### src/rtl/snake_score_pkg.sv
// Shared definitions for the snake score path: adder width, per-event point
// width, saturation value and the accumulator state encoding. Also used by
// the display and speed-control blocks.
package snake_score_pkg;

  localparam int SCORE_W = 20;
  localparam int PTS_W   = 8;

  localparam logic [SCORE_W-1:0] SCORE_MAX = 20'hF_FFFF;

  typedef enum logic [1:0] {
    IDLE  = 2'd0,
    SUM   = 2'd1,
    CHECK = 2'd2,
    LVL   = 2'd3
  } state_t;

  // The shared adder has no carry-out, so a sum smaller than its base
  // operand means the addition wrapped; clamp to the largest score instead.
  function automatic logic [SCORE_W-1:0] sat_sum(
    input logic [SCORE_W-1:0] sum,
    input logic [SCORE_W-1:0] base
  );
    logic [SCORE_W-1:0] res;
    if (sum < base) begin
      res = SCORE_MAX;
    end else begin
      res = sum;
    end
    return res;
  endfunction

endpackage

### src/rtl/snake_score_accumulator.sv
// Running-score engine for the snake game. Accepts apple-eaten point events,
// adds them to the score through the shared external 20-bit adder (operands
// held SETTLE cycles before the sum is captured), saturates on overflow and
// advances the level each time the score reaches the next threshold, reusing
// the same adder to step the threshold.
// Optional feature: define SNAKE_HIGH_SCORE_EN to keep a best-score register
// (updated in every CHECK cycle, preserved across clear, reset only by rst).
module snake_score_accumulator
  import snake_score_pkg::*;
#(
  parameter int SETTLE     = 2,
  parameter int LEVEL_STEP = 100,
  parameter int MAX_LEVEL  = 15
) (
  input  logic               clk,
  input  logic               rst,
  input  logic               clear,
  input  logic               evt_valid,
  input  logic [PTS_W-1:0]   evt_points,
  output logic               evt_ready,
  output logic [SCORE_W-1:0] add_a,
  output logic [SCORE_W-1:0] add_b,
  input  logic [SCORE_W-1:0] add_s,
  output logic [SCORE_W-1:0] score,
  output logic [3:0]         level,
  output logic               level_up,
  output logic               busy,
  output logic [SCORE_W-1:0] hi_score
);

  localparam int                 CNT_W    = (SETTLE > 1) ? $clog2(SETTLE) : 1;
  localparam logic [CNT_W-1:0]   CNT_LAST = CNT_W'(SETTLE - 1);
  localparam logic [SCORE_W-1:0] STEP     = SCORE_W'(LEVEL_STEP);
  localparam logic [3:0]         LVL_MAX  = 4'(MAX_LEVEL);

  state_t             state;
  logic [CNT_W-1:0]   cnt;
  logic [SCORE_W-1:0] next_lvl;

  assign evt_ready = (state == IDLE) && !clear;
  assign busy      = (state != IDLE);

  // Event sequencing: operand drive, settle counting, sum capture and level stepping.
  always_ff @(posedge clk or posedge rst) begin
    if (rst) begin
      state    <= IDLE;
      cnt      <= '0;
      score    <= '0;
      level    <= 4'd0;
      next_lvl <= STEP;
      level_up <= 1'b0;
      add_a    <= '0;
      add_b    <= '0;
    end else if (clear) begin
      state    <= IDLE;
      cnt      <= '0;
      score    <= '0;
      level    <= 4'd0;
      next_lvl <= STEP;
      level_up <= 1'b0;
      add_a    <= '0;
      add_b    <= '0;
    end else begin
      level_up <= 1'b0;
      case (state)
        IDLE: begin
          // Zero-point events are consumed here without starting an add.
          if (evt_valid && (evt_points != {PTS_W{1'b0}})) begin
            state <= SUM;
            cnt   <= '0;
            add_a <= score;
            add_b <= {{(SCORE_W-PTS_W){1'b0}}, evt_points};
          end else begin
            state <= IDLE;
          end
        end
        SUM: begin
          if (cnt == CNT_LAST) begin
            score <= sat_sum(add_s, add_a);
            add_a <= '0;
            add_b <= '0;
            cnt   <= '0;
            state <= CHECK;
          end else begin
            cnt <= cnt + CNT_W'(1);
          end
        end
        CHECK: begin
          // One level per pass; LVL returns here so a big event can cross several.
          if ((score >= next_lvl) && (level < LVL_MAX)) begin
            level_up <= 1'b1;
            level    <= level + 4'd1;
            add_a    <= next_lvl;
            add_b    <= STEP;
            cnt      <= '0;
            state    <= LVL;
          end else begin
            state <= IDLE;
          end
        end
        LVL: begin
          if (cnt == CNT_LAST) begin
            next_lvl <= sat_sum(add_s, add_a);
            add_a    <= '0;
            add_b    <= '0;
            cnt      <= '0;
            state    <= CHECK;
          end else begin
            cnt <= cnt + CNT_W'(1);
          end
        end
        default: begin
          state <= IDLE;
          cnt   <= '0;
          add_a <= '0;
          add_b <= '0;
        end
      endcase
    end
  end

`ifdef SNAKE_HIGH_SCORE_EN
  // Best-score tracking: plain magnitude compare, kept across game restarts.
  always_ff @(posedge clk or posedge rst) begin
    if (rst) begin
      hi_score <= '0;
    end else if (!clear && (state == CHECK) && (score > hi_score)) begin
      hi_score <= score;
    end else begin
      hi_score <= hi_score;
    end
  end
`else
  assign hi_score = '0;
`endif

endmodule

### config.mk
export PLATFORM = asap7
export DESIGN_NAME = snake_score_accumulator
export DESIGN_NICKNAME = d
export VERILOG_FILES = /design/src/rtl/snake_score_pkg.sv /design/src/rtl/snake_score_accumulator.sv
export SDC_FILE = /design/constraint.sdc
export NUM_CORES = 1
export LEC_CHECK = 0
export BUFFER_PORTS_ARGS = -buffer_cell BUFx2_ASAP7_75t_R
export CAP_MARGIN = 10
export CORE_MARGIN = 1
export CORE_UTILIZATION = 35
export CORNER = TC
export CTS_CLUSTER_SIZE = 40
export DETAILED_ROUTE_END_ITERATION = 10
export PLACE_DENSITY_LB_ADDON = 0.12
export RECOVER_POWER = 50
export SYNTH_ARGS = -nofsm -noshare
export SYNTH_HDL_FRONTEND = slang
export SYNTH_SLANG_ARGS = --single-unit
export TNS_END_PERCENT = 1
### constraint.sdc
# times in ps, capacitances in fF
create_clock -name clk -period 490 [get_ports clk]
set_input_delay 73.5 -clock clk [delete_from_list [all_inputs] [get_ports clk]]
set_output_delay 73.5 -clock clk [all_outputs]
set_load 0.5 [all_outputs]
==> metrics <==
Final setup viols 0; Die Y 16.4 µm; IO Pins 119; Hold Buf Count CTS 0; Hold Path Stages 2; GP Congestion 0.564; postcts setup bufs 0; multi-input logic area 35.8 µm²; Simple-Gate Fraction of Synth Area 25.4%; Row Count 53; Routed wire per std cell 2.31 µm; GR Overflow Total 0; Mapped Area 73.0 µm²; Worst IR Drop VDD 0.00196 V; Post-DP HPWL 1370 µm; DRT iter0 DRCs 140; Cell variety after synth 40; nets@finish 741; fin crit period 414 ps; total routed wirelength 1890 µm; vias post-DR 5751; CTS tree built; count of buffers from port buffering 86; Die Area 270 µm²; Fin Hold WS 30.9 ps; Pleak 0.0650 µW; RSZ-0062 raised after global routing false; vias in the first global route 5334; Core ar. 206 µm²; post-route DRC violation count 0; Crit path arrival time 463 ps; status finished, violations left; post-synthesis sequential area ratio 39.5%; Gate Count Post-Synth 563; reg-to-reg endpoint add_b[2]; CTS Root Cell BUFx4; clock-pin slew on the worst setup and hold paths 25 ps; sink of the worst hold path level[3]; # diodes 0; Final Slew Violations 43; TritonCTS Buffers 9; post-route setup slack 75.6 ps; first-pass GRT wire length 2880 µm; synth top area cells DFFASRHQNx1 39%, AND3x1 8.1%, NAND2x1 7.8%; synthesized flop and latch total 76; Die Wd 16.4 µm; H-Tree Depth 3; Detail Route Antenna Nets 0; Fill cells 1130; xor/xnor share of the synthesized area 5.33%; most common cell after layout, fill and taps aside BUFx2; dpl ws 74.6 ps; ys flop type DFFASRHQNx1; origin of the critical flop-to-flop path next_lvl[19]; skew final 4.37 ps; pwr dens 6930 mW/mm²; Adder-Cell Fraction of Synth Area 0.719%; fin util 41.1%; WS Path Type reg2reg; YS warnings 1; slew of the pin with the lowest slew margin 392 ps; relative slew slack -22.6%; share of cells above drive strength 1 31.4%; main combinational cell family by area after synthesis simple AND/OR/NAND/NOR gates; Reg2Reg Depth 8; number of max-cap violations 0; Tot GR Track Use 8.52%; failing checks slew limit; Setup crit start kind flip-flop; total chip power 586 µW; total negative slack 0 ps; syn avg cell area 0.130 µm²; area delta synth->final 15.8%; Max clock buf depth 2; register-to-register path setup slack 76 ps; CP max FO 23; share of the synthesized area in the top cell type 39.5%; clk sinks 76; Final period util 84.6%; cts repair resizes 0; hold path start clear; Initial Utilization 35.5%; FMAX 2410 MHz; largest net degree at the start of global routing 44; Reg area 28.8 µm²; post-synthesis async set-or-reset flop share 100%; final hold viol count 0; post-synthesis compound-gate area fraction 17.6%; Critical Path End Type flip-flop; most frequent cells in the layout 87 x BUFx2, 76 x DFFASRHQNx1, 76 x TIEHIx1; Vias/cell 7.02; HP Class in2reg; Synth area leader DFFASRHQNx1; worst-skew pair later-pin latency 65 ps; Crit path required time 538 ps; DRT Pass-1 Iters 4
logic make-up (layout without fill, tap and decap cells):
logic type,after synthesis,count (layout)
other cells,2,108
flops,76,76
buf+inv,137,181
compound gates,113,113
fa+ha+maj,4,4
simple gates,207,207
xor+xnor,24,24
cell usage after synthesis (9+ instances only):
| library cell | number |
|---|---|
| OA211x2 | 38 |
| DFFASRHQNx1 | 76 |
| AO21x1 | 18 |
| AO21x2 | 20 |
| AO22x1 | 9 |
| XOR2x2 | 10 |
| OR3x1 | 45 |
| AND3x1 | 68 |
| XNOR2x2 | 11 |
| NAND2x1 | 65 |
| BUFx2 | 61 |
| OA21x2 | 9 |
| INVx1 | 66 |
| AND4x1 | 9 |
how the worst max path moves through the flow:
stage               cells past startpoint          from     endpoint  slack (ps)
floorplan                               1           rst  next_lvl[2]         122
global placement                        9     add_s[19]     score[7]          77
detailed placement                      9     add_s[19]     score[7]          75
CTS                                     8  next_lvl[19]     add_a[6]          75
global route                            8  next_lvl[19]     add_b[2]          59
finish                                  8  next_lvl[19]     add_b[2]          76
metrics by stage:
| step | instances | area [µm²] |
|---|---|---|
| floorplan | 669 | 77.7 |
| global placement | 804 | 82.9 |
| detailed placement | 804 | 82.9 |
| CTS | 819 | 84.6 |
| global route | 819 | 84.5 |
| finish | 819 | 84.5 |
power by group:
| part | switching [µW] | internal, µW |
|---|---|---|
| sequential | 29.4 | 160 |
| clock | 66.2 | 57.7 |
| combinational | 142 | 131 |
| total | 237 | 348 |
per-layer routing:
| metal | vias to the layer above | wire length [µm] | track usage (%) |
|---|---|---|---|
| M1 | 2062 | - | - |
| M2 | 3265 | 729 | 19.7 |
| M3 | 340 | 898 | 16.7 |
| M4 | 84 | 174 | 2.43 |
| M5 | 0 | 87 | 2.96 |
| M6 | 0 | 0 | 0 |
| M7 | - | 0 | 0 |
flip-flops by register name, summed over array words and instances, names as in the netlist:
signal	cells
add_b	8
level	4
state	2
level_up	1
score	20
next_lvl	20
add_a	20
cnt	1
final cells by class:
cell class	count	share of cell area [%]
clock buffer	12	1.74
inverter	72	3.91
sequential	76	34.1
clock inverter	3	0.276
timing repair buffer	94	8.43
tap	106	3.66
tie	108	5.59
multi-input combinational	348	42.3
worst max-delay path, stage by stage, from the launching register on:
cell and delay (ps):
DFFASRHQNx1 84, XNOR2x2 38, AND4x1 32, AND5x1 42, AND4x1 34, OR4x2 22
OAI21x1 37, NAND2x2 67, AO21x2 33
Power figures use the tool's default switching activity.
